[src/rtl/float16_pkg.sv]
// rtl/float16_pkg.sv - shared float16 format constants and types
package float16_pkg;

  localparam int FP16_W     = 16;
  localparam int FP16_EXP_W = 5;
  localparam int FP16_SIG_W = 10;
  localparam int FP16_BIAS  = 15;

  typedef logic [FP16_W-1:0] fp16_t;

  typedef struct packed {
    logic                  sign;
    logic [FP16_EXP_W-1:0] exp;
    logic [FP16_SIG_W-1:0] frac;
  } fp16_fields_t;

  localparam fp16_t FP16_ONE  = 16'h3C00;
  localparam fp16_t FP16_INF  = 16'h7C00;
  localparam fp16_t FP16_QNAN = 16'h7E00;

endpackage

[src/rtl/float16_multiplier.sv]
// rtl/float16_multiplier.sv - combinational float16 multiply, round-to-nearest-even
// Subnormal inputs and results flush to signed zero; of_o flags finite overflow to inf.
module float16_multiplier
  import float16_pkg::*;
(
  input  fp16_t a_i,
  input  fp16_t b_i,
  output fp16_t c_o,
  output logic  of_o
);

  fp16_fields_t      fa, fb;
  logic              a_zero, b_zero, a_inf, b_inf, a_nan, b_nan, sign;
  logic [10:0]       ma, mb, mant;
  logic [21:0]       prod;
  logic              guard, sticky, round_up;
  logic [11:0]       mant_rnd;
  logic [9:0]        frac;
  logic signed [7:0] exp_r;

  assign fa     = a_i;
  assign fb     = b_i;
  assign a_zero = (fa.exp == '0);
  assign b_zero = (fb.exp == '0);
  assign a_inf  = (&fa.exp) && (fa.frac == '0);
  assign b_inf  = (&fb.exp) && (fb.frac == '0);
  assign a_nan  = (&fa.exp) && (fa.frac != '0);
  assign b_nan  = (&fb.exp) && (fb.frac != '0);
  assign sign   = fa.sign ^ fb.sign;
  assign ma     = {1'b1, fa.frac};
  assign mb     = {1'b1, fb.frac};
  assign prod   = {11'b0, ma} * {11'b0, mb};

  // Product of two [1,2) significands lies in [1,4); bit 21 selects the extra shift.
  always_comb begin
    if (prod[21]) begin
      mant   = prod[21:11];
      guard  = prod[10];
      sticky = |prod[9:0];
    end else begin
      mant   = prod[20:10];
      guard  = prod[9];
      sticky = |prod[8:0];
    end
  end

  assign round_up = guard & (sticky | mant[0]);
  assign mant_rnd = {1'b0, mant} + {11'b0, round_up};
  assign frac     = mant_rnd[11] ? mant_rnd[10:1] : mant_rnd[9:0];
  assign exp_r    = $signed({3'b000, fa.exp}) + $signed({3'b000, fb.exp})
                  - $signed(8'(FP16_BIAS))
                  + $signed({7'b0, prod[21]}) + $signed({7'b0, mant_rnd[11]});

  always_comb begin
    c_o  = '0;
    of_o = 1'b0;
    if (a_nan || b_nan) begin
      c_o = FP16_QNAN;
    end else if (a_inf || b_inf) begin
      c_o = (a_zero || b_zero) ? FP16_QNAN : {sign, FP16_INF[14:0]};
    end else if (a_zero || b_zero) begin
      c_o = {sign, 15'b0};
    end else if (exp_r >= 8'sd31) begin
      c_o  = {sign, FP16_INF[14:0]};
      of_o = 1'b1;
    end else if (exp_r <= 8'sd0) begin
      c_o = {sign, 15'b0};
    end else begin
      c_o = {sign, exp_r[4:0], frac};
    end
  end

endmodule

[src/rtl/rr_arbiter.sv]
// rtl/rr_arbiter.sv - combinational round-robin arbiter
// Searches req_i starting at ptr_i, wrapping, and grants the first set bit.
module rr_arbiter #(
  parameter int N     = 4,
  parameter int IDX_W = $clog2(N)
) (
  input  logic [N-1:0]     req_i,
  input  logic [IDX_W-1:0] ptr_i,
  output logic [N-1:0]     grant_o,
  output logic [IDX_W-1:0] grant_idx_o,
  output logic             grant_vld_o
);

  logic [IDX_W:0] cand;

  always_comb begin
    grant_o     = '0;
    grant_idx_o = '0;
    grant_vld_o = 1'b0;
    cand        = '0;
    for (int i = 0; i < N; i++) begin
      cand = {1'b0, ptr_i} + (IDX_W+1)'(i);
      if (cand >= (IDX_W+1)'(N)) begin
        cand = cand - (IDX_W+1)'(N);
      end
      if (!grant_vld_o && req_i[cand[IDX_W-1:0]]) begin
        grant_vld_o                 = 1'b1;
        grant_o[cand[IDX_W-1:0]]    = 1'b1;
        grant_idx_o                 = cand[IDX_W-1:0];
      end
    end
  end

endmodule

[src/rtl/float16_mul_arbiter.sv]
// rtl/float16_mul_arbiter.sv - round-robin shared float16 multiplier, 2-stage pipeline
// S1 holds operands feeding the combinational multiplier; S2 holds the result and drives rsp_*.
module float16_mul_arbiter
  import float16_pkg::*;
#(
  parameter int NUM_REQ = 4,
  parameter int ID_W    = $clog2(NUM_REQ),
  parameter int OFCNT_W = 8
) (
  input  logic                  clk,
  input  logic                  rst_n,
  input  logic [NUM_REQ-1:0]    req_valid,
  output logic [NUM_REQ-1:0]    req_ready,
  input  logic [16*NUM_REQ-1:0] req_a,
  input  logic [16*NUM_REQ-1:0] req_b,
  output logic                  rsp_valid,
  input  logic                  rsp_ready,
  output logic [ID_W-1:0]       rsp_id,
  output logic [15:0]           rsp_c,
  output logic                  rsp_of,
  output logic                  busy,
  output logic [OFCNT_W-1:0]    of_count,
  input  logic                  of_clear
);

  logic               s1_vld_q, s1_vld_d;
  fp16_t              s1_a_q, s1_a_d, s1_b_q, s1_b_d;
  logic [ID_W-1:0]    s1_id_q, s1_id_d;
  logic               s2_vld_q, s2_vld_d;
  fp16_t              s2_c_q, s2_c_d;
  logic               s2_of_q, s2_of_d;
  logic [ID_W-1:0]    s2_id_q, s2_id_d;
  logic [ID_W-1:0]    rr_ptr_q, rr_ptr_d;
  logic [OFCNT_W-1:0] of_count_q, of_count_d;

  logic [NUM_REQ-1:0] gnt;
  logic [ID_W-1:0]    gnt_idx;
  logic               gnt_vld;
  logic               s1_adv, s2_adv, accept, rsp_hs;
  fp16_t              sel_a, sel_b, mul_c;
  logic               mul_of;

  rr_arbiter #(.N(NUM_REQ), .IDX_W(ID_W)) u_arb (
    .req_i       (req_valid),
    .ptr_i       (rr_ptr_q),
    .grant_o     (gnt),
    .grant_idx_o (gnt_idx),
    .grant_vld_o (gnt_vld)
  );

  float16_multiplier u_mul (
    .a_i  (s1_a_q),
    .b_i  (s1_b_q),
    .c_o  (mul_c),
    .of_o (mul_of)
  );

  assign s2_adv    = !s2_vld_q || rsp_ready;
  assign s1_adv    = !s1_vld_q || s2_adv;
  assign accept    = gnt_vld && s1_adv;
  assign rsp_hs    = s2_vld_q && rsp_ready;
  assign req_ready = s1_adv ? gnt : '0;
  assign sel_a     = req_a[16*gnt_idx +: 16];
  assign sel_b     = req_b[16*gnt_idx +: 16];

  always_comb begin
    s1_vld_d   = s1_vld_q;
    s1_a_d     = s1_a_q;
    s1_b_d     = s1_b_q;
    s1_id_d    = s1_id_q;
    s2_vld_d   = s2_vld_q;
    s2_c_d     = s2_c_q;
    s2_of_d    = s2_of_q;
    s2_id_d    = s2_id_q;
    rr_ptr_d   = rr_ptr_q;
    of_count_d = of_count_q;

    if (s1_adv) begin
      s1_vld_d = accept;
      if (accept) begin
        s1_a_d  = sel_a;
        s1_b_d  = sel_b;
        s1_id_d = gnt_idx;
      end
    end

    if (s2_adv) begin
      s2_vld_d = s1_vld_q;
      if (s1_vld_q) begin
        s2_c_d  = mul_c;
        s2_of_d = mul_of;
        s2_id_d = s1_id_q;
      end
    end

    if (accept) begin
      rr_ptr_d = (gnt_idx == ID_W'(NUM_REQ-1)) ? '0 : gnt_idx + ID_W'(1);
    end

    // Clear takes priority over a same-cycle overflow delivery.
    if (of_clear) begin
      of_count_d = '0;
    end else if (rsp_hs && s2_of_q && !(&of_count_q)) begin
      of_count_d = of_count_q + OFCNT_W'(1);
    end
  end

  always_ff @(posedge clk or negedge rst_n) begin
    if (!rst_n) begin
      s1_vld_q   <= 1'b0;
      s1_a_q     <= '0;
      s1_b_q     <= '0;
      s1_id_q    <= '0;
      s2_vld_q   <= 1'b0;
      s2_c_q     <= '0;
      s2_of_q    <= 1'b0;
      s2_id_q    <= '0;
      rr_ptr_q   <= '0;
      of_count_q <= '0;
    end else begin
      s1_vld_q   <= s1_vld_d;
      s1_a_q     <= s1_a_d;
      s1_b_q     <= s1_b_d;
      s1_id_q    <= s1_id_d;
      s2_vld_q   <= s2_vld_d;
      s2_c_q     <= s2_c_d;
      s2_of_q    <= s2_of_d;
      s2_id_q    <= s2_id_d;
      rr_ptr_q   <= rr_ptr_d;
      of_count_q <= of_count_d;
    end
  end

  assign rsp_valid = s2_vld_q;
  assign rsp_c     = s2_c_q;
  assign rsp_of    = s2_of_q;
  assign rsp_id    = s2_id_q;
  assign busy      = s1_vld_q || s2_vld_q;
  assign of_count  = of_count_q;

endmodule

[config.mk]
export PLATFORM = ihp-sg13g2
export DESIGN_NAME = float16_mul_arbiter
export DESIGN_NICKNAME = d
export VERILOG_FILES = /design/src/rtl/float16_pkg.sv /design/src/rtl/float16_multiplier.sv /design/src/rtl/rr_arbiter.sv /design/src/rtl/float16_mul_arbiter.sv
export SDC_FILE = /design/constraint.sdc
export NUM_CORES = 1
export LEC_CHECK = 0
export ABC_AREA = 1
export BUFFER_PORTS_ARGS = -buffer_cell sg13g2_buf_4
export CAP_MARGIN = 20
export CORE_MARGIN = 25
export CORE_UTILIZATION = 35
export DETAILED_ROUTE_END_ITERATION = 7
export SYNTH_ARGS = -nofsm -noshare
export SYNTH_HDL_FRONTEND = slang
export SYNTH_SLANG_ARGS = --single-unit
[constraint.sdc]
create_clock -name clk -period 6 [get_ports clk]
set_clock_uncertainty 0.2 [all_clocks]
set_input_delay 1.5 -clock clk [delete_from_list [all_inputs] [get_ports clk]]
set_output_delay 1.5 -clock clk [all_outputs]
set_load 0.02 [all_outputs]
==> flow_metrics.tcl, run 1 <==
set metrics [dict create \
    yosys.area.top_type "dfrbpq_1" \
    nets 2020 \
    setup_viol 0 \
    grt_pass1_wl_um 66000 \
    ctsLongestPathBuffers 2 \
    yosys.area_share.simple 0.434 \
    crit_slowest_cell "nand4_1" \
    period_needed_ns 5.42 \
    drt_first_pass_iters 4 \
    totalNegativeSetupSlack_ns 0 \
    grt_max_degree 17 \
    synthesis.nets 1851 \
    synth_comb_area_leader "simple AND/OR/NAND/NOR gates" \
    areaGrowthSynthToFinish_pct 13.6 \
    cts_root_buf "buf_8" \
    cp_data_arrival_time_ns 5.40 \
    ios 169 \
    multi_input_area_sq_um 12500 \
    synth_most_common_cell "nand2_1" \
    outcome "finished, violations left" \
    drt-metal2-wl_um 22000 \
    dieArea_sq_um 77400 \
    dp_hpwl_um 35900 \
    syn-cell-area_sq_um 18200 \
    worst_pin_slew_ns 0.366 \
    synth_top_cell_area_share 0.175 \
    syn_area_per_cell_sq_um 10.6 \
    vias 10500 \
    fill_cells 3372 \
    metal3_length_um 18500 \
    synth_mux_area_frac 0.00299 \
    yosysWarnings 1 \
    hold_path.class "reg2reg" \
    ys_seq_elements 65 \
    violations "fanout limit" \
    dr_wl_metal4_um 1020 \
    placementRows 59 \
    cts_setup_buffers 0 \
    h-tree-depth 4 \
    portBuffers 168 \
    drc_errors 0 \
    grt_remaining_overflow 0 \
    seqCellArea_sq_um 3180 \
    drv_slew 0 \
    hold_viol_final 0 \
    worstSetupEndpointType "flip-flop" \
    antennaDiodeCount 0 \
    syn_inst 1715 \
    tapCellCount 0 \
    fin_crit_sh 0.903 \
    drv_cap 0 \
    via_per_inst 5.55 \
    ant_nets 0 \
    max_slew_margin 0.854 \
    cts_tree "built" \
    critical_path.max_fanout 8 \
    rsz0062_at_grt "no" \
    max_freq_mhz 185 \
    drt-initial-drc-count 484 \
    drv_fanout 1 \
    antenna_found_initial 0 \
    synth.area.top_cells "dfrbpq_1 (17%), nand2_1 (15%), nand3_1 (8.2%)" \
    synth_xor_area_frac 0.123 \
    yosysUniqueCellTypes 36 \
    wire_per_inst_um 21.9 \
    initial_core_util 0.359 \
    synth_flop_cell "dfrbpq_1" \
    drive_gt1_frac 0.170 \
    criticalPathCategory "reg2reg" \
    path_clk_slew_ns 0.03 \
    die-height_um 278 \
    core_area_sq_um 50700 \
    clock_sinks 65 \
    critPathMaxStageDelay_ns 0.24 \
    numCtsBuffers 17 \
    cts_hold_buf 0 \
    grt_use_total 0.0709 \
    first_global_vias 10500 \
    critical_path_required_ns 5.99 \
    cp-start-kind "flip-flop" \
    cts_resized 0 \
    dieWidth_um 278 \
    wirelength_um 41500 \
    ys_top_cells_by_count "nand2_1 (382), inv_1 (215), nand3_1 (165)" \
    gp_congestion 0.587 \
    crit_top_cell "nand2_2" \
    worstSkewPairLatency_ns 0.30 \
    synth_compound_area_frac 0.124 \
    ys_seq_area_frac 0.175 \
]
[worst paths after layout]
check                                from          to  slack [ns]  cells past startpoint
worst max register to register  s1_a_q[4]    rsp_c[0]        0.58                     40
worst max-delay path            s1_a_q[4]    rsp_c[0]        0.58                     40
min in group asynchronous           rst_n    rsp_c[0]        1.21                      1
max in group asynchronous           rst_n  s1_b_q[13]        3.57                      4
worst min-delay path             rsp_c[1]    rsp_c[1]         0.1                      2
worst min register to register   rsp_c[1]    rsp_c[1]         0.1                      2
[layout make-up]
class | instances | area share
clock buffers | 17 | 0.0362
clock inverters | 15 | 0.00394
inverters | 225 | 0.0604
repair buffers | 243 | 0.144
flip-flops and latches | 65 | 0.154
multi-input cells | 1332 | 0.602
[placed cells by master, fill, tap and decap left out, types with 2 or more instances in the layout]
cell type | netlist | final
and2_1 | 15 | 15
nor2_1 | 114 | 114
or2_1 | 7 | 7
xnor2_1 | 97 | 97
nand2b_1 | 84 | 84
a21o_1 | 12 | 12
xor2_1 | 57 | 57
nor3_2 | 3 | 3
nand2_2 | 102 | 102
inv_4 | 2 | 2
a22oi_1 | 17 | 17
dfrbpq_1 | 65 | 65
nand2b_2 | 4 | 4
buf_1 | 48 | 74
nor2b_1 | 24 | 24
a21oi_2 | 8 | 8
buf_16 | 4 | 16
nand3_1 | 165 | 165
nor4_1 | 7 | 7
inv_1 | 215 | 230
inv_2 | 8 | 8
a21oi_1 | 91 | 91
o21ai_1 | 108 | 108
nor3_1 | 12 | 12
nor2_2 | 7 | 7
buf_4 | 4 | 168
nand2_1 | 382 | 382
mux2_1 | 3 | 3
nand4_1 | 8 | 8
[routing by layer]
| layer | share of wire | track usage |
|---|---|---|
| Metal2 | 0.53 | 0.175 |
| Metal3 | 0.45 | 0.115 |
| Metal4 | 0.025 | 0 |
| Metal5 | 0 | 0 |
[registers in the layout, summed over array words and instances, names as in the netlist]
signal and count:
of_count 8, rsp_id 2, s1_a_q 16, s1_vld_q 1, s1_id_q 2, rsp_c 16
rsp_valid 1, rsp_of 1, s1_b_q 16, rr_ptr_q 2
[per-stage QoR]
| step | util | instance area [sq um] | hold WS [ns] | instances | worst slack [ns] |
|---|---|---|---|---|---|
| 6_report | 0.408 | 20700 | 0.0997 | 1897 | 0.580 |
| 5_1_grt | 0.408 | 20700 | 0.0938 | 1897 | 0.0273 |
| 4_1_cts | 0.408 | 20700 | 0.105 | 1897 | 0.541 |
| 3_5_place_dp | 0.392 | 19900 | 0.0933 | 1865 | 0.591 |
| 3_3_place_gp | 0.392 | 19900 | 0.0942 | 1865 | 0.832 |
| 2_1_floorplan | - | 18200 | 0.0823 | 1715 | 1.45 |
[kinds of logic after synthesis]
group                     Yosys count
DFF                                65
buffers and inverters             318
xor gates and xnor gates          154
and+or+nand+nor                   939
muxes                               3
AOI/OAI and AO/OA                 236
[critical path: cells and delay by family (launching register included)]
kind                   cells  cell delay (ns)
AND/OR/NAND/NOR           25             2.58
XOR/XNOR                   8             1.28
buffers and inverters      5             0.84
AO/OA/AOI/OAI              2             0.20
flip-flops                 1             0.18
Power of run 1 is not shown: default switching activity piles up to over one toggle a cycle in this logic, so the estimate is an artifact.
==> run 2, diff against run 1 <==
- clock period: 6 -> 5.5 ns (I/O delays scaled with it)
==> flow_metrics.tcl, run 2 (same netlist as run 1, synthesis figures left out) <==
set metrics [dict create \
    multi_input_area_sq_um 12500 \
    drv_cap 0 \
    fin_crit_sh 0.911 \
    hold_path.class "reg2reg" \
    first_global_vias 10600 \
    criticalPathCategory "reg2reg" \
    setup_viol 0 \
    final_util 0.410 \
    dieWidth_um 278 \
    antennaDiodeCount 0 \
    final_cell_mix "nand2_1 (382), inv_1 (230), buf_4 (169)" \
    antenna_found_initial 0 \
    die-height_um 278 \
    nets 2029 \
    drt-initial-drc-count 490 \
    grt_pass1_wl_um 65600 \
    violations "fanout limit" \
    grt_use_total 0.0708 \
    drive_gt1_frac 0.177 \
    use_metal2 0.170 \
    drt_first_pass_iters 7 \
    drv_slew 0 \
    worstSkewPairLatency_ns 0.29 \
    seqCellArea_sq_um 3190 \
    drv_fanout 1 \
    clock_sinks 65 \
    worstSetupEndpointType "flip-flop" \
    crit_top_cell "nand2_2" \
    h-tree-depth 4 \
    fill_cells 3371 \
    portBuffers 168 \
    critPathTopFamily "simple AND/OR/NAND/NOR gates" \
    ant_nets 0 \
    placementRows 59 \
    tapCellCount 0 \
    metal3_usage 0.118 \
    drc_errors 0 \
    numCtsBuffers 17 \
    initial_core_util 0.359 \
    period_needed_ns 5.01 \
    outcome "finished, violations left" \
    max_freq_mhz 200 \
    core_area_sq_um 50700 \
    critPathMaxStageDelay_ns 0.28 \
    vias 10500 \
    dp_hpwl_um 36100 \
    cp_data_arrival_time_ns 4.99 \
    cp-start-kind "flip-flop" \
    path_clk_slew_ns 0.03 \
    hold_viol_final 0 \
    final_common_cell "nand2_1" \
    worst_pin_slew_ns 0.375 \
    wire_per_inst_um 21.8 \
    top_usage_layer "Metal2" \
    dieArea_sq_um 77400 \
    cts_root_buf "buf_8" \
    critical_path.max_fanout 8 \
    wirelength_um 41600 \
    gp_congestion 0.579 \
    grt_max_degree 17 \
    areaGrowthSynthToFinish_pct 14.1 \
    critical_path_required_ns 5.48 \
    cts_tree "built" \
    via_per_inst 5.49 \
    critPathBufInv 6 \
    grt_remaining_overflow 0 \
    ios 169 \
    max_slew_margin 0.850 \
    crit_slowest_cell "dfrbpq_1" \
    ctsLongestPathBuffers 2 \
    metal4_usage 0 \
]
-- run 2: path summary, 6_finish.rpt --
path                                to      start  slack, ns  depth (start not counted)
min                           rsp_c[9]   rsp_c[9]        0.1                          2
max in group asynchronous  of_count[1]      rst_n       3.43                          3
max reg2reg                   rsp_c[4]  s1_a_q[2]       0.49                         44
min reg2reg                   rsp_c[9]   rsp_c[9]        0.1                          2
min in group asynchronous    rsp_c[14]      rst_n       1.12                          1
max                           rsp_c[4]  s1_a_q[2]       0.49                         44
-- run 2: final cells by class --
class                   instances  share of cell area
multi-input cells            1332               0.599
flip-flops and latches         65               0.153
repair buffers                252               0.148
inverters                     225              0.0601
clock buffers                  17              0.0360
clock inverters                15             0.00392
-- run 2: stage by stage --
step | cells | worst slack, ns | hold WS, ns | instance area, sq um | TNS (ns)
floorplan | 1715 | 1.20 | 0.0823 | 18200 | 0
global placement | 1867 | 0.400 | 0.0940 | 19900 | 0
detailed placement | 1867 | 0.301 | 0.0928 | 19900 | 0
CTS | 1899 | 0.307 | 0.102 | 20700 | 0
global route | 1906 | -0.0174 | 0.117 | 20800 | -0.104
finish | 1906 | 0.488 | 0.0971 | 20800 | 0
-- run 2: layer usage --
| metal | routed length, um | vias up |
|---|---|---|
| Metal5 | 26 | - |
| Metal4 | 971 | 4 |
| Metal3 | 19000 | 176 |
| Metal1 | - | 5767 |
| Metal2 | 21600 | 4520 |
-- run 2: timing repair --
| action | CTS | global route |
|---|---|---|
| setup endpoints to repair | 0 | 15 |
| hold buffers | 0 | 0 |
| setup buffers | 0 | 7 |
| resized for setup | 0 | 10 |
-- run 2: worst register-to-register path: cells and delay by family (launching register included) --
kind,cells,stage delay [ns]
AND/OR/NAND/NOR,33,2.99
buffers and inverters,6,0.81
AO/OA/AOI/OAI,3,0.37
flip-flops,1,0.28
XOR/XNOR,2,0.27
Power of run 2 is left out for the same reason.
==> run 3, diff against run 2 <==
- CORE_MARGIN: 25 -> unset
==> flow_metrics.tcl, run 3 (same netlist as run 1, synthesis figures left out) <==
set metrics [dict create \
    outcome "finished, violations left" \
    violations "fanout limit" \
    drt_first_pass_iters 5 \
    drive_gt1_frac 0.176 \
    cts_tree "built" \
    cp-start-kind "flip-flop" \
    drv_slew 0 \
    hold_path.class "reg2reg" \
    wire_per_inst_um 21.3 \
    dieWidth_um 263 \
    placementRows 60 \
    portBuffers 168 \
    antenna_found_initial 0 \
    ant_nets 0 \
    areaGrowthSynthToFinish_pct 14.0 \
    via_per_inst 5.56 \
    cts_hold_buf 0 \
    hold_viol_final 0 \
    numCtsBuffers 17 \
    final_area_sq_um 20800 \
    worstSkewPairLatency_ns 0.29 \
    grt_remaining_overflow 0 \
    die-height_um 263 \
    drv_fanout 1 \
    drc_errors 0 \
    vias 10600 \
    core_area_sq_um 51600 \
    cts_root_buf "buf_8" \
    grt_max_degree 17 \
    worstSetupEndpointType "flip-flop" \
    critPathMaxStageDelay_ns 0.28 \
    dieArea_sq_um 69300 \
    period_needed_ns 5.08 \
    grt_use_total 0.0773 \
    wirelength_um 40500 \
    final_common_cell "nand2_1" \
    final_cell_mix "nand2_1 (382), inv_1 (230), buf_4 (168)" \
    initial_core_util 0.353 \
    ctsLongestPathBuffers 2 \
    drt-initial-drc-count 495 \
    max_slew_margin 0.828 \
    clock_sinks 65 \
    grt_pass1_wl_um 65000 \
    path_clk_slew_ns 0.03 \
    h-tree-depth 4 \
    place_inst 1863 \
    stdcell_count 1905 \
    gp_congestion 0.610 \
    dp_hpwl_um 34800 \
    post_dp_cell_area_sq_um 19900 \
    max_freq_mhz 197 \
    setup_viol 0 \
    fin_crit_sh 0.923 \
    critical_path.max_fanout 8 \
    tapCellCount 0 \
    antennaDiodeCount 0 \
    ios 169 \
    nets 2028 \
    cp_data_arrival_time_ns 5.06 \
    critical_path_required_ns 5.48 \
    whs_path_depth 2 \
    reg2reg_depth 46 \
    criticalPathCategory "reg2reg" \
    drv_cap 0 \
    crit_top_cell "nand2_2" \
    crit_slowest_cell "dfrbpq_1" \
    worst_pin_slew_ns 0.431 \
    fill_cells 3447 \
    first_global_vias 10700 \
]
[run 3: cell types whose count changed in the layout (fill, tap and decap cells not counted), sizes merged]
cell  before  now
buf      269  268
[run 3: worst paths after layout]
check	end	startpoint	slack, ns
worst max register to register	rsp_c[3]	s1_a_q[3]	0.42
min in group asynchronous	rsp_c[12]	rst_n	1.09
worst min register to register	rsp_id[1]	rsp_id[1]	0.10
worst max-delay path	rsp_c[3]	s1_a_q[3]	0.42
max in group asynchronous	s1_b_q[3]	rst_n	3.02
worst min-delay path	rsp_id[1]	rsp_id[1]	0.10
[run 3: per-layer routing]
layer / routed length [um] / vias up / share of wire / global-route usage
Metal4: 1160 / 0 / 0.029 / 0.00106
Metal1: - / 5766 / - / -
Metal5: 0 / - / 0 / 0
Metal3: 18600 / 186 / 0.46 / 0.129
Metal2: 20800 / 4634 / 0.51 / 0.184
[run 3: repair_timing]
action,in CTS,in global routing
endpoints found under the setup margin,0,15
setup buffers,0,10
resized for setup,0,12
[run 3: stage by stage]
| stage | hold WS, ns | setup slack (ns) | util | setup TNS [ns] |
|---|---|---|---|---|
| after global routing | 0.117 | -0.0597 | 0.403 | -0.415 |
| after global placement | 0.0904 | 0.412 | 0.385 | 0 |
| after CTS | 0.101 | 0.258 | 0.401 | 0 |
| final | 0.100 | 0.423 | 0.403 | 0 |
| after detailed placement | 0.0923 | 0.307 | 0.385 | 0 |
| after floorplan | 0.0823 | 1.20 | - | 0 |
[run 3: critical path, delay by kind of cell, from the launching register on]
kind / cells / cell delay, ns
xor+xnor: 1 / 0.15
compound gates: 2 / 0.31
flops: 1 / 0.28
buf+inv: 5 / 0.65
simple gates: 38 / 3.35
[run 3: cell type report]
type | instances | area [sq um] | area share
repair buffers | 251 | 3070 | 0.148
flip-flops and latches | 65 | 3180 | 0.153
clock inverters | 15 | 81.6 | 0.00393
inverters | 225 | 1250 | 0.0601
multi-input cells | 1332 | 12500 | 0.599
clock buffers | 17 | 749 | 0.0360
Power of run 3 is left out for the same reason.
